Note: the PDK is modified. The flow below ran on IHP SG13G2 with a modified .lib file, in which the cells' delays, pin capacitances and power were randomly rescaled. The results are therefore not those of the original IHP SG13G2. The other PDK files (.lef, .gds, wire RC) are unchanged.

<file path="src/rtl/mac_header_extractor.sv">
`default_nettype none
// ============================================================================
//  Module      : mac_header_extractor
//  Description : Per-port ingress stage. Parses dst MAC, src MAC and EtherType
//                from each received Ethernet frame and presents one lookup/learn
//                request per frame to the address table over valid/ready.
//                Runt headers are discarded and counted; headers that find the
//                single request slot busy are dropped and counted.
//  Revision    : 1.0 - initial release
// ============================================================================
module mac_header_extractor #(
    parameter int NUM_PORTS = 4,
    parameter int PORT_ID   = 0,
    parameter int CNT_W     = 16,
    localparam int PW       = (NUM_PORTS > 1) ? $clog2(NUM_PORTS) : 1
) (
    input  logic             clk,
    input  logic             rst_n,
    input  logic             rx_valid,
    input  logic [7:0]       rx_data,
    input  logic             rx_sof,
    input  logic             rx_eof,
    output logic             req_valid,
    input  logic             req_ready,
    output logic [47:0]      req_dst_mac,
    output logic [47:0]      req_src_mac,
    output logic [15:0]      req_ethertype,
    output logic [PW-1:0]    req_port,
    output logic             req_learn,
    output logic             req_flood,
    output logic             hdr_drop,
    output logic [CNT_W-1:0] drop_cnt,
    output logic [CNT_W-1:0] runt_cnt
);

    typedef enum logic [1:0] {
        S_IDLE    = 2'd0,
        S_HDR     = 2'd1,
        S_PAYLOAD = 2'd2
    } state_t;

    localparam logic [3:0] LAST_HDR_IDX = 4'd13;

    state_t           state_q, state_d;
    logic [3:0]       bidx_q, bidx_d;
    // Holds header bytes 0..12; byte 13 is taken straight from rx_data when the
    // header completes, so the slot loads in the same cycle byte 13 arrives.
    logic [103:0]     hdr_q, hdr_d;
    logic             req_valid_q, req_valid_d;
    logic [47:0]      dst_q, dst_d;
    logic [47:0]      src_q, src_d;
    logic [15:0]      type_q, type_d;
    logic             learn_q, learn_d;
    logic             flood_q, flood_d;
    logic             hdr_drop_q, hdr_drop_d;
    logic [CNT_W-1:0] drop_cnt_q, drop_cnt_d;
    logic [CNT_W-1:0] runt_cnt_q, runt_cnt_d;

    logic             hdr_done;
    logic             runt;
    logic [111:0]     full_hdr;
    logic             slot_free;
    logic             load;

    assign full_hdr = {hdr_q, rx_data};

    // Frame parser: tracks header byte index and detects runt/complete headers.
    always_comb begin
        state_d  = state_q;
        bidx_d   = bidx_q;
        hdr_d    = hdr_q;
        hdr_done = 1'b0;
        runt     = 1'b0;
        if (rx_valid) begin
            if (rx_sof) begin
                // A start of frame always restarts the parse, whatever state we are in.
                hdr_d = {hdr_q[95:0], rx_data};
                if (rx_eof) begin
                    runt    = 1'b1;
                    state_d = S_IDLE;
                    bidx_d  = 4'd0;
                end else begin
                    state_d = S_HDR;
                    bidx_d  = 4'd1;
                end
            end else begin
                case (state_q)
                    S_HDR: begin
                        hdr_d = {hdr_q[95:0], rx_data};
                        if (bidx_q == LAST_HDR_IDX) begin
                            hdr_done = 1'b1;
                            bidx_d   = 4'd0;
                            state_d  = rx_eof ? S_IDLE : S_PAYLOAD;
                        end else if (rx_eof) begin
                            runt    = 1'b1;
                            bidx_d  = 4'd0;
                            state_d = S_IDLE;
                        end else begin
                            bidx_d = bidx_q + 4'd1;
                        end
                    end
                    S_PAYLOAD: begin
                        if (rx_eof) begin
                            state_d = S_IDLE;
                        end
                    end
                    default: begin
                        state_d = S_IDLE;
                    end
                endcase
            end
        end
    end

    assign slot_free = !req_valid_q || req_ready;
    assign load      = hdr_done && slot_free;

    // Single-entry request slot plus drop/runt accounting.
    always_comb begin
        req_valid_d = load || (req_valid_q && !req_ready);
        dst_d       = dst_q;
        src_d       = src_q;
        type_d      = type_q;
        learn_d     = learn_q;
        flood_d     = flood_q;
        hdr_drop_d  = hdr_done && !slot_free;
        drop_cnt_d  = drop_cnt_q;
        runt_cnt_d  = runt_cnt_q;
        if (load) begin
            dst_d   = full_hdr[111:64];
            src_d   = full_hdr[63:16];
            type_d  = full_hdr[15:0];
            learn_d = !full_hdr[56];
            flood_d = full_hdr[104];
        end
        if (hdr_drop_d && (drop_cnt_q != {CNT_W{1'b1}})) begin
            drop_cnt_d = drop_cnt_q + CNT_W'(1);
        end
        if (runt && (runt_cnt_q != {CNT_W{1'b1}})) begin
            runt_cnt_d = runt_cnt_q + CNT_W'(1);
        end
    end

    // State register; reset clears everything including any pending request.
    always_ff @(posedge clk or negedge rst_n) begin
        if (!rst_n) begin
            state_q     <= S_IDLE;
            bidx_q      <= 4'd0;
            hdr_q       <= '0;
            req_valid_q <= 1'b0;
            dst_q       <= '0;
            src_q       <= '0;
            type_q      <= '0;
            learn_q     <= 1'b0;
            flood_q     <= 1'b0;
            hdr_drop_q  <= 1'b0;
            drop_cnt_q  <= '0;
            runt_cnt_q  <= '0;
        end else begin
            state_q     <= state_d;
            bidx_q      <= bidx_d;
            hdr_q       <= hdr_d;
            req_valid_q <= req_valid_d;
            dst_q       <= dst_d;
            src_q       <= src_d;
            type_q      <= type_d;
            learn_q     <= learn_d;
            flood_q     <= flood_d;
            hdr_drop_q  <= hdr_drop_d;
            drop_cnt_q  <= drop_cnt_d;
            runt_cnt_q  <= runt_cnt_d;
        end
    end

    assign req_valid     = req_valid_q;
    assign req_dst_mac   = dst_q;
    assign req_src_mac   = src_q;
    assign req_ethertype = type_q;
    assign req_port      = PW'(PORT_ID);
    assign req_learn     = learn_q;
    assign req_flood     = flood_q;
    assign hdr_drop      = hdr_drop_q;
    assign drop_cnt      = drop_cnt_q;
    assign runt_cnt      = runt_cnt_q;

endmodule
`default_nettype wire
</file>
<file path="config.mk">
export PLATFORM = ihp-sg13g2
export DESIGN_NAME = mac_header_extractor
export DESIGN_NICKNAME = d
export VERILOG_FILES = /design/src/rtl/mac_header_extractor.sv
export SDC_FILE = /design/constraint.sdc
export NUM_CORES = 1
export LEC_CHECK = 0
export BUFFER_PORTS_ARGS = -buffer_cell sg13g2_buf_4
export CAP_MARGIN = 5
export CORE_ASPECT_RATIO = 0.7
export CORE_MARGIN = 17
export CORE_UTILIZATION = 30
export DETAILED_ROUTE_END_ITERATION = 10
export GPL_TIMING_DRIVEN = 1
export LIB_FILES = /design/modified/sg13g2_stdcell_typ_1p20V_25C.lib
export PLACE_DENSITY_LB_ADDON = 0.12
export SYNTH_ARGS = -nofsm -noshare
export SYNTH_HDL_FRONTEND = slang
export SYNTH_SLANG_ARGS = --single-unit
</file>
<file path="constraint.sdc">
create_clock -name clk -period 2.4 [get_ports clk]
set_input_delay 0.12 -clock clk [delete_from_list [all_inputs] [get_ports clk]]
set_output_delay 0.12 -clock clk [all_outputs]
set_load 0.01 [all_outputs]
</file>
<file path="ihp-sg13g2_excerpts/config.mk">
# Some lines of ihp-sg13g2/config.mk
# A value set with ?= is a default, which the design's own settings replace.
export DONT_USE_CELLS += \
sg13g2_lgcp_1 \
sg13g2_sighold \
sg13g2_slgcp_1 \
sg13g2_dfrbp_2
export IO_PLACER_V ?= Metal2
export IO_PLACER_H ?= Metal3
export MIN_ROUTING_LAYER    ?= Metal2
export MAX_ROUTING_LAYER    ?= Metal5
</file>
<file path="ihp-sg13g2_excerpts/tech.lef">
# Some lines of ihp-sg13g2/lef/sg13g2_tech.lef
LAYER Metal2
  TYPE ROUTING ;
  DIRECTION VERTICAL ;
  PITCH 0.48 ;
  WIDTH 0.20 ;
END Metal2
LAYER Metal3
  TYPE ROUTING ;
  DIRECTION HORIZONTAL ;
  PITCH 0.42 ;
  WIDTH 0.20 ;
END Metal3
LAYER Metal4
  TYPE ROUTING ;
  DIRECTION VERTICAL ;
  PITCH 0.48 ;
  WIDTH 0.20 ;
END Metal4
LAYER Metal5
  TYPE ROUTING ;
  DIRECTION HORIZONTAL ;
  PITCH 0.42 ;
  WIDTH 0.20 ;
END Metal5
# Some lines of ihp-sg13g2/lef/sg13g2_stdcell.lef
SITE CoreSite
  CLASS CORE ;
  SIZE 0.48 BY 3.78 ;
END CoreSite
</file>
<file path="ihp-sg13g2_excerpts/setRC.tcl">
# Some lines of ihp-sg13g2/setRC.tcl
# kohm/um and pF/um, for estimates until the routed wires are extracted.
set_layer_rc -layer Metal2 -resistance 2.53519E-03 -capacitance 1.69121E-04
set_layer_rc -layer Metal3 -resistance 1.54329E-03 -capacitance 1.82832E-04
set_layer_rc -layer Metal4 -resistance 6.31424E-04 -capacitance 1.66454E-04
set_layer_rc -layer Metal5 -resistance 6.84051E-04 -capacitance 8.57431E-05
set_wire_rc -signal -resistance 2.07259E-03 -capacitance 1.73072E-04
set_wire_rc -clock -resistance 2.48603E-03 -capacitance 1.44812E-04
</file>
<file path="ihp-sg13g2_excerpts/modified/cells.lib">
/* modified .lib (not the original values) */
/* Excerpt of the modified library that the flow read. Cells: for some kinds of gate, the type with
   the most instances after synthesis of run 1. Some cells of the worst setup path after layout of
   run 1 are included. Delay tables are given for some arcs of that path, cut to the rows and
   columns near its slews and loads. Where several tables fit an arc's edges, the slowest sets its
   delay; tables that set no delay on this path are left out. Further tables are examples, with
   their first few index points only. Other cells, attributes and tables are omitted. */
/* /design/modified/sg13g2_stdcell_typ_1p20V_25C.lib (modified) */
library (sg13g2_stdcell_typ_1p20V_25C) {
  delay_model : table_lookup;
  capacitive_load_unit (1,pf);
  leakage_power_unit : "1pW";
  time_unit : "1ns";
  voltage_unit : "1V";
  input_threshold_pct_fall : 50;
  input_threshold_pct_rise : 50;
  nom_voltage : 1.2;
  output_threshold_pct_fall : 50;
  output_threshold_pct_rise : 50;
  slew_lower_threshold_pct_fall : 20;
  slew_lower_threshold_pct_rise : 20;
  slew_upper_threshold_pct_fall : 80;
  slew_upper_threshold_pct_rise : 80;
  power_lut_template (POWER_7x7ds1) {
    variable_1 : input_transition_time;
    variable_2 : total_output_net_capacitance;
  }
  lu_table_template (TIMING_DELAY_7x7ds1) {
    variable_1 : input_net_transition;
    variable_2 : total_output_net_capacitance;
  }
  power_lut_template (passive_POWER_7x1ds1) {
    variable_1 : input_transition_time;
  }
  cell (sg13g2_a21o_1) {
    area : 12.7008;
    cell_leakage_power : 99.7265;
    pin (X) {
      direction : "output";
      function : "((A1*A2)+B1)";
      max_capacitance : 0.3;
      timing () {
        related_pin : "A1";
        timing_sense : positive_unate;
        timing_type : combinational;
        cell_rise (TIMING_DELAY_7x7ds1) {
          index_1 ("0.0186, 0.0966, 0.174");
          index_2 ("0.001, 0.0234, 0.039");
          values ( \
            "0.0759226, 0.142372, 0.183745", \
            "0.109644, 0.176211, 0.217564", \
            "0.133543, 0.201166, 0.24255" \
          );
        }
      }
    }
    pin (A1) {
      direction : "input";
      capacitance : 0.00206536;
    }
    pin (A2) {
      direction : "input";
      capacitance : 0.00213358;
    }
    pin (B1) {
      direction : "input";
      capacitance : 0.00200004;
    }
  }
  cell (sg13g2_and4_1) {
    area : 14.5152;
    cell_leakage_power : 85.069;
    pin (X) {
      direction : "output";
      function : "(A*B*C*D)";
      max_capacitance : 0.3;
      timing () {
        related_pin : "A";
        timing_sense : positive_unate;
        timing_type : combinational;
        cell_rise (TIMING_DELAY_7x7ds1) {
          index_1 ("0.0186, 0.0966, 0.174");
          index_2 ("0.001, 0.0234, 0.039");
          values ( \
            "0.171812, 0.296941, 0.365749", \
            "0.217229, 0.343394, 0.412079", \
            "0.254322, 0.381871, 0.451014" \
          );
        }
      }
    }
    pin (A) {
      direction : "input";
      capacitance : 0.00168254;
    }
    pin (B) {
      direction : "input";
      capacitance : 0.00177201;
    }
    pin (C) {
      direction : "input";
      capacitance : 0.00176874;
    }
    pin (D) {
      direction : "input";
      capacitance : 0.0017744;
    }
  }
  cell (sg13g2_buf_1) {
    area : 7.2576;
    cell_leakage_power : 65.087;
    pin (X) {
      direction : "output";
      function : "A";
      max_capacitance : 0.3;
    }
    pin (A) {
      direction : "input";
      capacitance : 0.00228602;
    }
  }
  cell (sg13g2_buf_2) {
    area : 9.072;
    pin (X) {
      direction : "output";
      function : "A";
      max_capacitance : 0.6;
      timing () {
        related_pin : "A";
        timing_sense : positive_unate;
        timing_type : combinational;
        cell_fall (TIMING_DELAY_7x7ds1) {
          index_1 ("0.0186, 0.0966");
          index_2 ("0.001, 0.0468, 0.078");
          values ( \
            "0.0897401, 0.180175, 0.231828", \
            "0.143073, 0.235419, 0.287197" \
          );
        }
      }
    }
    pin (A) {
      direction : "input";
      capacitance : 0.00264545;
    }
  }
  cell (sg13g2_buf_8) {
    area : 23.5872;
    pin (X) {
      direction : "output";
      function : "A";
      max_capacitance : 2.4;
      timing () {
        related_pin : "A";
        timing_sense : positive_unate;
        timing_type : combinational;
        cell_fall (TIMING_DELAY_7x7ds1) {
          index_1 ("0.0966, 0.174");
          index_2 ("0.001, 0.1872");
          values ( \
            "0.147291, 0.245418", \
            "0.183657, 0.284965" \
          );
        }
      }
    }
    pin (A) {
      direction : "input";
      capacitance : 0.00865144;
    }
  }
  cell (sg13g2_dfrbpq_1) {
    area : 48.9888;
    cell_leakage_power : 250.153;
    pin (Q) {
      direction : "output";
      function : "IQ";
      max_capacitance : 0.3;
      timing () {
        related_pin : "CLK";
        timing_sense : non_unate;
        timing_type : rising_edge;
        cell_rise (TIMING_DELAY_7x7ds1) {
          index_1 ("0.0186, 0.0966, 0.174");
          index_2 ("0.001, 0.0234");
          values ( \
            "0.154749, 0.21934", \
            "0.191944, 0.257105", \
            "0.217356, 0.282398" \
          );
        }
      }
    }
    pin (CLK) {
      direction : "input";
      capacitance : 0.00193878;
      internal_power () {
        rise_power (passive_POWER_7x1ds1) {
          index_1 ("0.0186, 0.0966");
          values ( \
            "0.0079537, 0.00767556" \
          );
        }
      }
    }
    pin (D) {
      direction : "input";
      capacitance : 0.000993734;
    }
    pin (RESET_B) {
      direction : "input";
      capacitance : 0.00356066;
    }
    ff (IQ,IQN) {
      clear : "RESET_B'";
      clocked_on : "CLK";
      next_state : "D";
    }
  }
  cell (sg13g2_dlygate4sd3_1) {
    area : 16.3296;
    pin (X) {
      direction : "output";
      function : "A";
      max_capacitance : 0.3;
      timing () {
        related_pin : "A";
        timing_sense : positive_unate;
        timing_type : combinational;
        cell_rise (TIMING_DELAY_7x7ds1) {
          index_1 ("0.0186, 0.0966");
          index_2 ("0.001, 0.0234");
          values ( \
            "0.507225, 0.621744", \
            "0.566933, 0.681508" \
          );
        }
      }
    }
    pin (A) {
      direction : "input";
      capacitance : 0.00151677;
    }
  }
  cell (sg13g2_inv_1) {
    area : 5.4432;
    cell_leakage_power : 28.9815;
    pin (Y) {
      direction : "output";
      function : "!(A)";
      max_capacitance : 0.3;
      timing () {
        related_pin : "A";
        timing_sense : negative_unate;
        timing_type : combinational;
        cell_rise (TIMING_DELAY_7x7ds1) {
          index_1 ("0.0186, 0.0966");
          index_2 ("0.001, 0.0234, 0.039");
          values ( \
            "0.0261172, 0.107819, 0.162734", \
            "0.0505884, 0.161771, 0.218874" \
          );
        }
      }
    }
    pin (A) {
      direction : "input";
      capacitance : 0.00263805;
    }
  }
  cell (sg13g2_mux2_1) {
    area : 18.144;
    cell_leakage_power : 135.486;
    pin (X) {
      direction : "output";
      function : "(!S*A0)+(S*A1)";
      max_capacitance : 0.3;
      timing () {
        related_pin : "S";
        timing_sense : negative_unate;
        timing_type : combinational;
        when : "(A0 * !A1)";
        cell_rise (TIMING_DELAY_7x7ds1) {
          index_1 ("0.0966, 0.174, 0.3294, 0.6408");
          index_2 ("0.001, 0.0234, 0.039");
          values ( \
            "0.145886, 0.213845, 0.256668", \
            "0.166182, 0.234115, 0.276861", \
            "0.194989, 0.262985, 0.305791", \
            "0.234824, 0.303053, 0.345866" \
          );
        }
      }
      internal_power () {
        related_pin : "S";
        rise_power (POWER_7x7ds1) {
          index_1 ("0.0186, 0.0966");
          index_2 ("0.001, 0.0234, 0.039");
          values ( \
            "0.00744295, 0.00775504, 0.00777759", \
            "0.00736805, 0.00766432, 0.00771221" \
          );
        }
      }
    }
    pin (A0) {
      direction : "input";
      capacitance : 0.00239127;
    }
    pin (A1) {
      direction : "input";
      capacitance : 0.00248076;
    }
    pin (S) {
      direction : "input";
      capacitance : 0.00434327;
    }
  }
  cell (sg13g2_nand2_1) {
    area : 7.2576;
    cell_leakage_power : 56.0595;
    pin (Y) {
      direction : "output";
      function : "!(A*B)";
      max_capacitance : 0.3;
    }
    pin (A) {
      direction : "input";
      capacitance : 0.00207787;
    }
    pin (B) {
      direction : "input";
      capacitance : 0.00214425;
    }
  }
  cell (sg13g2_nand2b_1) {
    area : 9.072;
    pin (Y) {
      direction : "output";
      function : "!(!A_N*B)";
      max_capacitance : 0.3;
      timing () {
        related_pin : "A_N";
        timing_sense : positive_unate;
        timing_type : combinational;
        cell_fall (TIMING_DELAY_7x7ds1) {
          index_1 ("0.0966, 0.174");
          index_2 ("0.001, 0.0234, 0.039");
          values ( \
            "0.143236, 0.289145, 0.386137", \
            "0.173408, 0.319767, 0.416762" \
          );
        }
      }
    }
    pin (A_N) {
      direction : "input";
      capacitance : 0.00161437;
    }
    pin (B) {
      direction : "input";
      capacitance : 0.00217827;
    }
  }
  cell (sg13g2_nand3b_1) {
    area : 12.7008;
    pin (Y) {
      direction : "output";
      function : "!(!A_N*B*C)";
      max_capacitance : 0.3;
      timing () {
        related_pin : "B";
        timing_sense : negative_unate;
        timing_type : combinational;
        cell_fall (TIMING_DELAY_7x7ds1) {
          index_1 ("0.0186, 0.0966, 0.174");
          index_2 ("0.001, 0.0234, 0.039");
          values ( \
            "0.0849096, 0.290554, 0.431475", \
            "0.122352, 0.341168, 0.482788", \
            "0.148004, 0.38813, 0.532361" \
          );
        }
      }
    }
    pin (A_N) {
      direction : "input";
      capacitance : 0.00160024;
    }
    pin (B) {
      direction : "input";
      capacitance : 0.00214062;
    }
    pin (C) {
      direction : "input";
      capacitance : 0.00215268;
    }
  }
  cell (sg13g2_nor2_1) {
    area : 7.2576;
    cell_leakage_power : 61.3634;
    pin (Y) {
      direction : "output";
      function : "!(A+B)";
      max_capacitance : 0.3;
      timing () {
        related_pin : "A";
        timing_sense : negative_unate;
        timing_type : combinational;
        cell_rise (TIMING_DELAY_7x7ds1) {
          index_1 ("0.0186, 0.0966, 0.174");
          index_2 ("0.001, 0.0234");
          values ( \
            "0.0620829, 0.255917", \
            "0.0971037, 0.301979", \
            "0.116133, 0.34217" \
          );
        }
      }
    }
    pin (A) {
      direction : "input";
      capacitance : 0.00282783;
    }
    pin (B) {
      direction : "input";
      capacitance : 0.00271473;
    }
  }
  cell (sg13g2_o21ai_1) {
    area : 9.072;
    cell_leakage_power : 88.648;
    pin (Y) {
      direction : "output";
      function : "!((A1+A2)*B1)";
      max_capacitance : 0.3;
      timing () {
        related_pin : "A1";
        timing_sense : negative_unate;
        timing_type : combinational;
        cell_rise (TIMING_DELAY_7x7ds1) {
          index_1 ("0.0186, 0.0966");
          index_2 ("0.001, 0.0234");
          values ( \
            "0.0955833, 0.319787", \
            "0.136348, 0.366126" \
          );
        }
      }
    }
    pin (A1) {
      direction : "input";
      capacitance : 0.00229265;
    }
    pin (A2) {
      direction : "input";
      capacitance : 0.00227161;
    }
    pin (B1) {
      direction : "input";
      capacitance : 0.00218255;
    }
  }
  cell (sg13g2_or4_1) {
    area : 14.5152;
    cell_leakage_power : 83.153;
    pin (X) {
      direction : "output";
      function : "(A+B+C+D)";
      max_capacitance : 0.3;
      timing () {
        related_pin : "D";
        timing_sense : positive_unate;
        timing_type : combinational;
        cell_fall (TIMING_DELAY_7x7ds1) {
          index_1 ("0.0966, 0.174");
          index_2 ("0.001, 0.0234");
          values ( \
            "0.184899, 0.281554", \
            "0.211508, 0.308606" \
          );
        }
      }
    }
    pin (A) {
      direction : "input";
      capacitance : 0.00196677;
    }
    pin (B) {
      direction : "input";
      capacitance : 0.00189783;
    }
    pin (C) {
      direction : "input";
      capacitance : 0.00187294;
    }
    pin (D) {
      direction : "input";
      capacitance : 0.00181054;
    }
  }
  cell (sg13g2_tielo) {
    area : 7.2576;
    cell_leakage_power : 34.7088;
    pin (L_LO) {
      direction : "output";
      function : "0";
    }
  }
  cell (sg13g2_xnor2_1) {
    area : 14.5152;
    cell_leakage_power : 103.227;
    pin (Y) {
      direction : "output";
      function : "!(A^B)";
      max_capacitance : 0.3;
      timing () {
        related_pin : "A";
        timing_sense : non_unate;
        timing_type : combinational;
        cell_rise (TIMING_DELAY_7x7ds1) {
          index_1 ("0.0186, 0.0966");
          index_2 ("0.001, 0.0234");
          values ( \
            "0.0478686, 0.164045", \
            "0.0721053, 0.192353" \
          );
        }
      }
      internal_power () {
        related_pin : "B";
        rise_power (POWER_7x7ds1) {
          index_1 ("0.0186, 0.0966, 0.174");
          index_2 ("0.001, 0.0234");
          values ( \
            "0.00612509, 0.00609963", \
            "0.00586545, 0.00598684", \
            "0.00586975, 0.00599758" \
          );
        }
      }
    }
    pin (A) {
      direction : "input";
      capacitance : 0.00522826;
    }
    pin (B) {
      direction : "input";
      capacitance : 0.00473213;
    }
  }
}
</file>
(results with the modified .lib)
# ---- Word level (Yosys, flattened, before mapping)
# Index checks and enable logic that the tools add are counted.
dict set report totals {
  wordCells 55
  inputBits 14
  out_inout_bits 150
  register_bits 258
}
dict set report classes {
  n_reduce_logical 13
  n_eq_ne 5
  add_sub_neg 3
  n_mux 22
}
# op count
set ops {}
lappend ops {{2-to-1 mux 104 bit} 2}
lappend ops {{adder 16 x 1 -> 16 bit, second input constant} 2}
lappend ops {{inequality test 16 bit, second input constant} 2}
lappend ops {{2-to-1 mux 4 bit} 4}
lappend ops {{2-to-1 mux 1 bit} 11}
lappend ops {{2-to-1 mux 2 bit} 4}
lappend ops {{logical AND 1 bit} 5}
lappend ops {{adder 4 x 1 -> 4 bit, second input constant} 1}
lappend ops {{== test 4 bit, second input constant} 1}
lappend ops {{zero test 1 bit} 4}
lappend ops {{one-hot mux 2 bit (2 select lines)} 1}
lappend ops {{== test 2 x 1 -> 1 bit, second input constant} 1}
lappend ops {{== test 2 bit, second input constant} 1}
lappend ops {{logical OR 1 bit} 2}
lappend ops {{AND reduction 2 bit} 1}
lappend ops {{nonzero test 2 bit} 1}

# ---- Depth between registers and ports, before layout
# Gate-level depths: netlist of run 1.
dict set report logic_depth {
  ltp_word 7
  ltp_mapped 9
  depth_no_buf 5
}

# ---- Least setup slack after synthesis of run 1
# Ideal clock, no wire load.
dict set report synth_path {
  path_type {register to register}
  start {register bidx_q[0]}
  end {register dst_q[0] (netlist: req_dst_mac[0])}
  period_less_slack_ps 1518
  required_ps 2284
  n_path_buf 5
  path_slack_ps 882
  stages_incl_launch_ff 10
  setup_ps 116
  t_arrival_ps 1402
  cell_sequence {dfrbpq_1 > buf_8 > nand2b_2 > or4_1 > buf_4 > nand2b_1 > buf_4 > buf_16 > buf_16 > mux2_1}
}
dict set report synth_between {
  elab_chain_len 6
}
# element line_no
set synth_lines {}
lappend synth_lines {{from (decl)} 45} ;# logic [3:0] bidx_q, bidx_d;
lappend synth_lines {{from (signal assigned)} 161} ;# bidx_q <= bidx_d;
lappend synth_lines {{== test 4 bit} 90} ;# if (bidx_q == LAST_HDR_IDX) begin
lappend synth_lines {{2-to-1 mux 1 bit} 90}
lappend synth_lines {{2-to-1 mux 1 bit} 87} ;# case (state_q)
lappend synth_lines {{2-to-1 mux 1 bit} 75} ;# if (rx_sof) begin
lappend synth_lines {{2-to-1 mux 1 bit} 74} ;# if (rx_valid) begin
lappend synth_lines {{logical AND 1 bit} 116} ;# assign load = hdr_done && slot_free;
lappend synth_lines {{to (signal assigned)} 164} ;# dst_q <= dst_d;
lappend synth_lines {{to (decl)} 50} ;# logic [47:0] dst_q, dst_d;
# Every way passes these cells.
# A chain may end at the register's enable or synchronous reset.

# ---- Worst setup path in the final report of run 1
dict set report layout_path {
  start {input port rx_valid}
  end {register type_q[13] (netlist: req_ethertype[13])}
}
dict set report layout_between {
  elab_chain_len 2
}
# element line_no
set layout_lines {}
lappend layout_lines {{from (decl)} 19} ;# input logic rx_valid,
lappend layout_lines {{2-to-1 mux 1 bit} 74}
lappend layout_lines {{logical AND 1 bit} 116}
lappend layout_lines {{to (signal assigned)} 166} ;# type_q <= type_d;
lappend layout_lines {{to (decl)} 52} ;# logic [15:0] type_q, type_d;
# Every way passes these cells.

# ---- The excerpt's cells in the synthesized netlist of run 1
# cell count area_um2
set synth_cell_usage {}
lappend synth_cell_usage {dfrbpq_1 257 12590.1}
lappend synth_cell_usage {mux2_1 220 3991.7}
lappend synth_cell_usage {xnor2_1 21 304.8}
lappend synth_cell_usage {buf_1 17 123.4}
lappend synth_cell_usage {nand2_1 15 108.9}
lappend synth_cell_usage {o21ai_1 9 81.6}
lappend synth_cell_usage {nor2_1 8 58.1}
lappend synth_cell_usage {inv_1 7 38.1}
lappend synth_cell_usage {a21o_1 5 63.5}
lappend synth_cell_usage {nand2b_1 5 45.4}
lappend synth_cell_usage {and4_1 4 58.1}
lappend synth_cell_usage {buf_2 4 36.3}
lappend synth_cell_usage {buf_8 2 47.2}
lappend synth_cell_usage {or4_1 2 29.0}
lappend synth_cell_usage {nand3b_1 2 25.4}
lappend synth_cell_usage {tielo 1 7.3}
lappend synth_cell_usage {{other types (17)} 71 1021.5}
lappend synth_cell_usage {{all cells} 650 18630.2}

# ---- Worst setup path after layout of run 1, arc by arc
# With extracted wires. A load is pins plus wire; the timer also models wire resistance, so a delay can differ from the table's value at that load.
dict set report layout_launch {
  path_type {input to register}
  port_arrival_ns 0.1200
}
# cell pins edge_in_out wire_delay_in_ns in_slew_ns output_load_pF cell_delay_ns
set layout_arcs {}
lappend layout_arcs {dlygate4sd3_1 {A -> X} {rise -> rise} 0.0000 0.0000 0.0050 0.5133}
lappend layout_arcs {buf_4 {A -> X} {rise -> rise} 0.0000 0.0608 0.0145 0.1537}
lappend layout_arcs {nand3b_1 {B -> Y} {rise -> fall} 0.0002 0.0484 0.0091 0.1752}
lappend layout_arcs {or4_1 {D -> X} {fall -> fall} 0.0002 0.1506 0.0230 0.2985}
lappend layout_arcs {nand2b_1 {A_N -> Y} {fall -> fall} 0.0004 0.1172 0.0089 0.2025}
lappend layout_arcs {buf_8 {A -> X} {fall -> fall} 0.0000 0.1191 0.0659 0.1915}
lappend layout_arcs {buf_2 {A -> X} {fall -> fall} 0.0008 0.0612 0.0447 0.2056}
lappend layout_arcs {buf_1 {A -> X} {fall -> fall} 0.0011 0.1194 0.0476 0.2975}
lappend layout_arcs {mux2_1 {S -> X} {fall -> rise} 0.0006 0.2237 0.0025 0.1798}
dict set report layout_path_end {
  t_arrival_ns 2.3410
  required_ns 2.7024
  path_slack_ns 0.3614
}

(results with the modified .lib)
==> run metrics, run 1 <==
max-fanout violation count=0; H-tree levels=3; Sw Pwr=1.83 mW; Placement Setup Slack=0.364 ns; final period utilization=84.9%; Hold Crit Start=rx_sof; Worst-Skew Late Latency=0.42 ns; Starting Density=30.7%; Via-to-Cell Ratio=6.18; pin count of the biggest net entering global routing=9; vias in the first global route=6,623; Clk pwr share=35.7%; gpl congestion=0.511; number of tapcells=0; average size of a mapped cell=28.7 um2; Slew @ Worst Pin=0.480 ns; sequential area share after synthesis=67.6%; R2R depth=7; Crit Path Max Fanout=8; Internal=7.40 mW; post-route insts no fill=929; clock slew at reported path FFs=0.03 ns; CP required=2.70 ns; crit start category=input pin; root buf cell=buf_16; number of core rows=54; min-delay worst type=in2reg; Post-synth top flop=dfrbpq_1; hpwl dp=26,000 um; YS warnings=1; worst hold stages=4; die area=80,500 um2; first-pass GRT wire length=50,900 um; r2r setup slk=0.45 ns; global route overflow=0; DR DRC count=0; distinct cell type count after synthesis=33; routed via count=5,743; layout cell share with drive strength beyond 1=24.1%; # IOs=164; dpl cells=867; Final setup viols=0; Die Width=332 um; Layout Skew=0.00546 ns; Final Hold Slack=0.0746 ns; final period demand of the worst path=2.04 ns; synthesized instance count=650; Peak VDD IR=3680 uV; Port Buffers=161; drt first pass iters=4; combinational share of power=6.2%; Flop pwr share=58.1%; overall power=9.24 mW; Iter 0 DRT Violations=174; Final #Nets=936; status=completed; Num CTS Buffers=42; RSZ-0062 raised after global routing=no; Pwr Density=393 nW/um2; Seq cells post-synth=257; crit path kind=in2reg; Rel. slew slack=80.9%; CP arrival=2.34 ns; Static Leak=1500 nW; Switching Share=19.8%; Max-cap violations=0; endpoint class of the critical path=register; Hold Path End=bidx_q[0]; crit path setup slack, layout=0.361 ns; final max-slew violation count=0; All-Layer GR Usage=5.51%; total core area=60,600 um2; clk sinks=257; Antenna Nets Post-Route=0; placed inst area=21,100 um2; Setup TNS Final=0 ns; fmax=491 MHz; RR Endpoint=hdr_q[98]; fin util=38.7%; diodes inserted=0; WL per Instance=36.5 um; P&R area growth vs syn=26.0%; CTS tree=built; worst reg2reg path startpoint=state_q[0]; fin area=23,500 um2; Post-CTS Setup Bufs=0; Longest Clk Path Bufs=3; antenna violations before repair=0; final hold viol count=0; die height=242 um; mapped cell area=18,600 um2; drt total wl=33,900 um
[cell families after synthesis]
kind of cell / share of synthesized area, %
flip-flops: 67.6
multiplexers: 21.4
AND/OR/NAND/NOR: 4.38
buffers and inverters: 3.72
XOR/XNOR: 1.87
AO/OA/AOI/OAI: 0.983
other: 0.0390
[sequential cells by signal (all words and copies together) (netlist names), 2 cells and up]
name           count
req_ethertype     16
state_q            2
req_src_mac       48
runt_cnt          16
req_dst_mac       48
hdr_q            104
bidx_q             4
drop_cnt          16
[cells in the mapped netlist, types with 2 or more instances]
library cell / number / area (um2)
dfrbpq_1: 257 / 12600
mux2_1: 220 / 3990
xnor2_1: 21 / 305
buf_1: 17 / 123
nand2_1: 15 / 109
nand3_1: 13 / 118
nand4_1: 10 / 109
buf_4: 9 / 131
o21ai_1: 9 / 81.6
nor2_1: 8 / 58.1
buf_16: 7 / 318
inv_1: 7 / 38.1
nor3_1: 7 / 63.5
a21o_1: 5 / 63.5
nand2b_1: 5 / 45.4
and2_1: 4 / 36.3
and3_1: 4 / 50.8
and4_1: 4 / 58.1
buf_2: 4 / 36.3
nor2b_1: 4 / 36.3
a21oi_1: 3 / 27.2
xor2_1: 3 / 43.5
buf_8: 2 / 47.2
nand3b_1: 2 / 25.4
or4_1: 2 / 29.0
[cell usage in the layout (no fill, tap or decap), types with 4 or more instances in the layout]
master,netlist,final
buf_4,9,161
nand3_1,13,13
buf_1,17,86
dlygate4sd3_1,0,11
nand2_1,15,15
o21ai_1,9,9
a21o_1,5,5
buf_16,7,49
nand4_1,10,10
inv_1,7,7
and4_1,4,4
and2_1,4,4
nor2b_1,4,4
nand2b_1,5,5
buf_2,4,6
and3_1,4,4
dfrbpq_1,257,257
xnor2_1,21,21
mux2_1,220,220
nor3_1,7,7
nor2_1,8,8
[worst max-delay path, stage by stage]
cell and delay, ns:
dlygate4sd3_1 0.51, buf_4 0.15, nand3b_1 0.18, or4_1 0.30, nand2b_1 0.20, buf_8 0.19
buf_2 0.21, buf_1 0.30, mux2_1 0.18
[power by group through the flow]
| stage | clock, mW | sequential (mW) | combinational, mW |
|---|---|---|---|
| floorplan | 0 | 5.22 | 0.409 |
| global placement | 0 | 5.44 | 0.565 |
| detailed placement | 0 | 5.46 | 0.569 |
| CTS | 3.36 | 5.41 | 0.584 |
| global route | 3.50 | 5.48 | 0.633 |
| finish | 3.29 | 5.37 | 0.573 |
[layout make-up]
cell class / instances / area [um2]
clock buffer: 50 / 2230
timing repair buffer: 266 / 3260
tie: 2 / 14.5
clock inverter: 1 / 10.9
inverter: 7 / 38.1
fill: 3529 / 37200
sequential: 257 / 12600
multi-input combinational: 346 / 5340
[worst max-delay path by stage]
| stage | start | end | slack, ns | depth (start not counted) |
|---|---|---|---|---|
| global placement | state_q[0] | hdr_q[56] | 0.47 | 6 |
| finish | rx_valid | req_ethertype[13] | 0.36 | 9 |
| CTS | rx_valid | req_src_mac[7] | 0.38 | 9 |
| detailed placement | state_q[0] | hdr_q[102] | 0.36 | 7 |
| global route | rx_valid | req_ethertype[13] | 0.24 | 9 |
| floorplan | bidx_q[0] | req_dst_mac[0] | 0.88 | 9 |
[metal layers]
| metal | share of wire [%] | wire length [um] | track usage [%] |
|---|---|---|---|
| Metal5 | 0 | 0 | 0 |
| Metal4 | 0.22 | 75 | 0 |
| Metal3 | 47 | 15800 | 9.38 |
| Metal2 | 53 | 18000 | 13.0 |
[repair_timing]
item / 4_1_cts / 5_1_grt
hold buffers: 11 / 0
endpoints found under the hold margin: 19 / 0
resized for setup: 0 / 0
No activity file was read; power rests on OpenSTA's default activity.
==> inputs of run 2 (changes only) <==
clock period = 2.1 ns   (was 2.4 ns; I/O delays follow)
(results with the modified .lib)
==> run 2 against run 1 <==
Net effect:
- sequential cell count unchanged
- sequential share of layout area decreased by 0.27 points
- critical path depth unchanged
- first-iteration DRC count increased by 39%
- die area unchanged
- setup slack got worse by 0.22 ns
- register-to-register slack got worse by 0.30 ns
- sequential power increased by 15%
- cell count increased by 0.65%
- clock power increased by 14%
- wire length increased by 0.71%
- non-clock buffer count increased by 6
- largest cell class unchanged
==> run metrics, run 2 (synthesized netlist as in run 1, its figures left out) <==
status=completed; global route overflow=0 (unchanged); total core area=60,600 um2 (unchanged); Die Width=332 um (unchanged); hpwl dp=26,400 um (+1.7%); Peak VDD IR=16,300 uV (+340%); number of tapcells=0 (unchanged); drt total wl=34,100 um (+0.71%); Clk pwr share=35.6% (about the same); number of core rows=54 (unchanged); combinational share of power=6.2% (about the same); final hold viol count=0 (unchanged); Top reg by flops=hdr_q; peak per-stage delay on the critical path=0.53 ns (+0.02 ns); crit start category=input pin; Setup TNS Final=0 ns (unchanged); # IOs=164 (unchanged); All-Layer GR Usage=5.59% (+0.076 points); DR DRC count=0 (unchanged); antenna violations before repair=0 (unchanged); root buf cell=buf_16; Crit Path Max Fanout=8 (unchanged); commonest non-fill, non-tap cell in the layout=dfrbpq_1; Slew @ Worst Pin=0.498 ns (+0.0182 ns); Port Buffers=161 (unchanged); fin util=38.9% (+0.19 points); Via-to-Cell Ratio=6.14 (-0.64%); Flop pwr share=58.3% (+0.2 points); Internal=8.46 mW (+14%); die height=242 um (unchanged); Iter 0 DRT Violations=241 (+39%); CP required=2.40 ns (-0.30 ns); fin area=23,600 um2 (+0.50%); commonest cells after routing, fill and taps aside=dfrbpq_1 (257), mux2_1 (220), buf_4 (162); min-delay worst type=in2reg; final period utilization=93.4%; Post-CTS Setup Bufs=0 (unchanged); fmax=510 MHz; CTS tree=built; vias in the first global route=6,631 (+0.12%); diodes inserted=0 (unchanged); clk sinks=257 (unchanged); Switching Share=19.9% (+0.10 points); Static Leak=1500 nW (about the same); gpl congestion=0.513 (+0.55%); Final #Nets=942 (+0.64%); Starting Density=30.7% (unchanged); placed inst area=21,100 um2 (+0.40%); Sw Pwr=2.11 mW (+15%); R2R depth=7 (unchanged); pin count of the biggest net entering global routing=9 (unchanged); Layout Skew=0.00524 ns (-0.000215 ns); P&R area growth vs syn=26.7%; overall power=10.6 mW (+14%); max-fanout violation count=0 (unchanged); routed via count=5,743 (unchanged); crit path kind=in2reg; worst hold stages=3 (-1); Pwr Density=448 nW/um2 (+14%); layout cell share with drive strength beyond 1=25.2% (+1.1 points); die area=80,500 um2 (unchanged); cell with the largest stage delay on the worst path=dlygate4sd3_1; max reg flops=104 (unchanged); Final Hold Slack=0.119 ns (+0.0446 ns); CP arrival=2.26 ns (-0.08 ns); Num CTS Buffers=42 (unchanged); H-tree levels=3 (unchanged); WL per Instance=36.5 um (about the same); endpoint class of the critical path=register; cts repair resizes=0 (unchanged); clock slew at reported path FFs=0.03 ns (about the same); Max-cap violations=0 (unchanged); Final setup viols=0 (unchanged); Worst-Skew Late Latency=0.42 ns (about the same); final period demand of the worst path=1.96 ns; final max-slew violation count=0 (unchanged); Antenna Nets Post-Route=0 (unchanged); RSZ-0062 raised after global routing=no; Longest Clk Path Bufs=3 (unchanged); crit-path cells=dlygate4sd3_1, buf_4, nand3b_1, or4_1, nand2b_1, buf_8, buf_1, buf_2, mux2_1; first-pass GRT wire length=51,600 um (+1.4%); drt first pass iters=4 (unchanged); Rel. slew slack=80.1% (-0.73 points)
[run 2: final timing paths]
kind / start / end / slack, ns
min: req_ready / req_valid / 0.12
max in group asynchronous: rst_n / drop_cnt[13] / 0.74
min reg2reg: drop_cnt[10] / drop_cnt[10] / 0.28
min in group asynchronous: rst_n / runt_cnt[10] / 0.49
max reg2reg: state_q[0] / bidx_q[0] / 0.15
max: rx_valid / req_ethertype[5] / 0.14
[run 2: critical path, delay by kind of cell]
family | cells | cell delay, ns
buffers and inverters | 5 | 1.33
AND/OR/NAND/NOR | 3 | 0.66
multiplexers | 1 | 0.16
[run 2: final cells by class]
cell class | count | area (um2)
tie | 2 | 14.5
timing repair buffer | 272 | 3380
clock inverter | 1 | 10.9
inverter | 7 | 38.1
sequential | 257 | 12600
clock buffer | 50 | 2230
multi-input combinational | 346 | 5340
fill | 3510 | 37000
[run 2: power by group through the flow]
stage               Combinational (mW)  Clock (mW)  Sequential, mW
floorplan                        0.468           0            5.96
global placement                 0.637           0            6.25
detailed placement               0.650           0            6.26
CTS                              0.663        3.83            6.21
global route                     0.725        4.02            6.30
finish                           0.652        3.76            6.16
[run 2: repair_timing]
action | CTS | global route
hold endpoints to repair | 22 | 0
hold buffers | 13 | 0
endpoints found under the setup margin | 0 | 0
[run 2: stage by stage]
| stage | setup WS (ns) | cells |
|---|---|---|
| finish | 0.139 | 935 |
| CTS | 0.165 | 935 |
| global placement | 0.289 | 871 |
| floorplan | 0.582 | 651 |
| global route | 0.0172 | 935 |
| detailed placement | 0.258 | 871 |
[run 2: routing by layer]
layer   GRT usage [%]  vias to the layer above  wire (um)
Metal3           9.72                       26      16300
Metal1              -                     3071          -
Metal5              0                        -          0
Metal4              0                        0        134
Metal2           13.0                     2646      17700
==> inputs of run 3 (changes only) <==
SETUP_SLACK_MARGIN = 0.5   (was default)
(results with the modified .lib)
==> run 3 against run 2 <==
Net effect:
- die area stayed put
- core utilization is 1.1 points higher
- clock skew hardly changed
- first-iteration DRC count is 17% lower
- setup slack better by 0.32 ns
- cell area is 2.8% higher
- non-clock buffer count is 13 higher
- sequential share of layout area is 1.4 points lower
- worst hold slack better by 0.0065 ns
- critical path depth is 4 lower
- combinational power is 3.5% higher
- critical path type is now reg2reg
==> run metrics, run 3 (synthesized netlist as in run 1, its figures left out) <==
final period demand of the worst path=1.64 ns (-0.320 ns); Static Leak=1490 nW (-1.0%); crit path setup slack, layout=0.459 ns (+0.320 ns); fin area=24,300 um2 (+2.8%); antenna violations before repair=0 (unchanged); CP arrival=1.94 ns (-0.32 ns); WL per Instance=36.5 um (about the same); dpl cells=871 (unchanged); Pwr Density=437 nW/um2 (-2.4%); P&R area growth vs syn=30.2%; number of core rows=54 (unchanged); total core area=60,600 um2 (unchanged); Switching Share=20.0% (+0.035 points); max reg flops=104 (unchanged); Top reg by flops=hdr_q; drt first pass iters=4 (unchanged); Max-cap violations=0 (unchanged); max-fanout violation count=0 (unchanged); gpl congestion=0.513 (unchanged); CTS tree=built; combinational share of power=6.4% (+0.2 points); Via-to-Cell Ratio=6.09 (-0.80%); die height=242 um (unchanged); die area=80,500 um2 (unchanged); endpoint class of the critical path=register; Slew @ Worst Pin=0.423 ns (-0.0750 ns); layout cell share with drive strength beyond 1=29.6% (+4.4 points); CP required=2.39 ns (about the same); Iter 0 DRT Violations=201 (-17%); global route overflow=0 (unchanged); DR DRC count=0 (unchanged); Flop pwr share=58.2% (about the same); root buf cell=buf_16; All-Layer GR Usage=5.61% (+0.021 points); Worst-Skew Late Latency=0.42 ns (about the same); H-tree levels=3 (unchanged); # fillers=3,466 (-1.3%); Layout Skew=0.00503 ns (-0.000212 ns); Internal=8.49 mW (+0.25%); Starting Density=30.7% (unchanged); vias in the first global route=6,650 (+0.29%); min-delay worst type=in2reg; clock slew at reported path FFs=0.04 ns (about the same); RSZ-0062 raised after global routing=yes; diodes inserted=0 (unchanged); fmax=609 MHz (+19%); Longest Clk Path Bufs=3 (unchanged); Placement Setup Slack=0.258 ns (unchanged); Sw Pwr=2.12 mW (+0.47%); post-route insts no fill=948 (+1.4%); drt total wl=34,600 um (+1.4%); Antenna Nets Post-Route=0 (unchanged); Final Hold Slack=0.126 ns (+0.00650 ns); first-pass GRT wire length=51,700 um (+0.29%); number of tapcells=0 (unchanged); status=completed; Die Width=332 um (unchanged); routed via count=5,776 (+0.57%); Metal4 wire length=132 um (-1.5%); commonest cells after routing, fill and taps aside=dfrbpq_1 (248), mux2_1 (220), buf_4 (166); Final setup viols=0 (unchanged); crit path kind=reg2reg; final max-slew violation count=0 (unchanged); Port Buffers=161 (unchanged); fin util=40.0% (+1.1 points); placed inst area=21,100 um2 (unchanged); Crit Path Max Fanout=7 (-1); pin count of the biggest net entering global routing=9 (unchanged); hpwl dp=26,400 um (unchanged); Clk pwr share=35.4% (-0.2 points); overall power=10.6 mW (+0.29%); clk sinks=257 (unchanged); commonest non-fill, non-tap cell in the layout=dfrbpq_1; # IOs=164 (unchanged); Rel. slew slack=83.1% (+3.0 points); final period utilization=78.1% (-15 points); Final #Nets=955 (+1.4%); WL Metal2=18,200 um (+2.5%); Num CTS Buffers=42 (unchanged); final hold viol count=0 (unchanged); WL Metal3=16,300 um (+0.31%); crit start category=register; Setup TNS Final=0 ns (unchanged); Peak VDD IR=15,900 uV (-2.2%)
[run 3: metal layers]
layer / part of all wire [%] / vias to the layer above / global-route usage [%]
Metal3: 47 / 30 / 9.78
Metal4: 0.38 / 0 / 0
Metal5: 0 / - / 0
Metal1: - / 3109 / -
Metal2: 52 / 2637 / 13.0
[run 3: worst paths after layout]
kind / from / endpoint / slack (ns) / cells past startpoint
min: req_ready / req_valid / 0.13 / 3
max in group asynchronous: rst_n / drop_cnt[13] / 0.71 / 5
max: drop_cnt[7] / drop_cnt[7] / 0.46 / 5
max reg2reg: drop_cnt[7] / drop_cnt[7] / 0.46 / 5
min in group asynchronous: rst_n / runt_cnt[7] / 0.49 / 2
min reg2reg: runt_cnt[4] / runt_cnt[4] / 0.28 / 1
[run 3: worst max-delay path, stage by stage, from the launching register on]
cell and delay [ns]:
dfrbpq_1 0.23, nand4_1 0.44, nor3_2 0.31, or4_1 0.28, buf_1 0.19, xnor2_1 0.08
[run 3: power by group through the flow]
stage	Combinational, mW	Clock (mW)	Sequential, mW
finish	0.675	3.76	6.17
CTS	0.669	3.83	6.21
floorplan	0.468	0	5.96
global placement	0.637	0	6.25
global route	0.748	4.02	6.30
detailed placement	0.650	0	6.26
[run 3: cell type report]
| class | instances | area, um2 | share of cell area, % |
|---|---|---|---|
| Sequential cell | 257 | 12600 | 52.0 |
| Multi-Input combinational cell | 346 | 5390 | 22.2 |
| Clock buffer | 50 | 2230 | 9.19 |
| Clock inverter | 1 | 10.9 | 0.0449 |
| Inverter | 7 | 38.1 | 0.157 |
| Timing Repair Buffer | 285 | 3970 | 16.3 |
| Tie cell | 2 | 14.5 | 0.0598 |
[run 3: timing repair]
item | 4_1_cts | 5_1_grt
hold buffers | 12 | 0
endpoints found under the setup margin | 183 | 207
resized for setup | 49 | 44
pin swaps | 3 | 23
setup buffers | 5 | 9
hold endpoints to repair | 22 | 0
gates cloned | 0 | 0
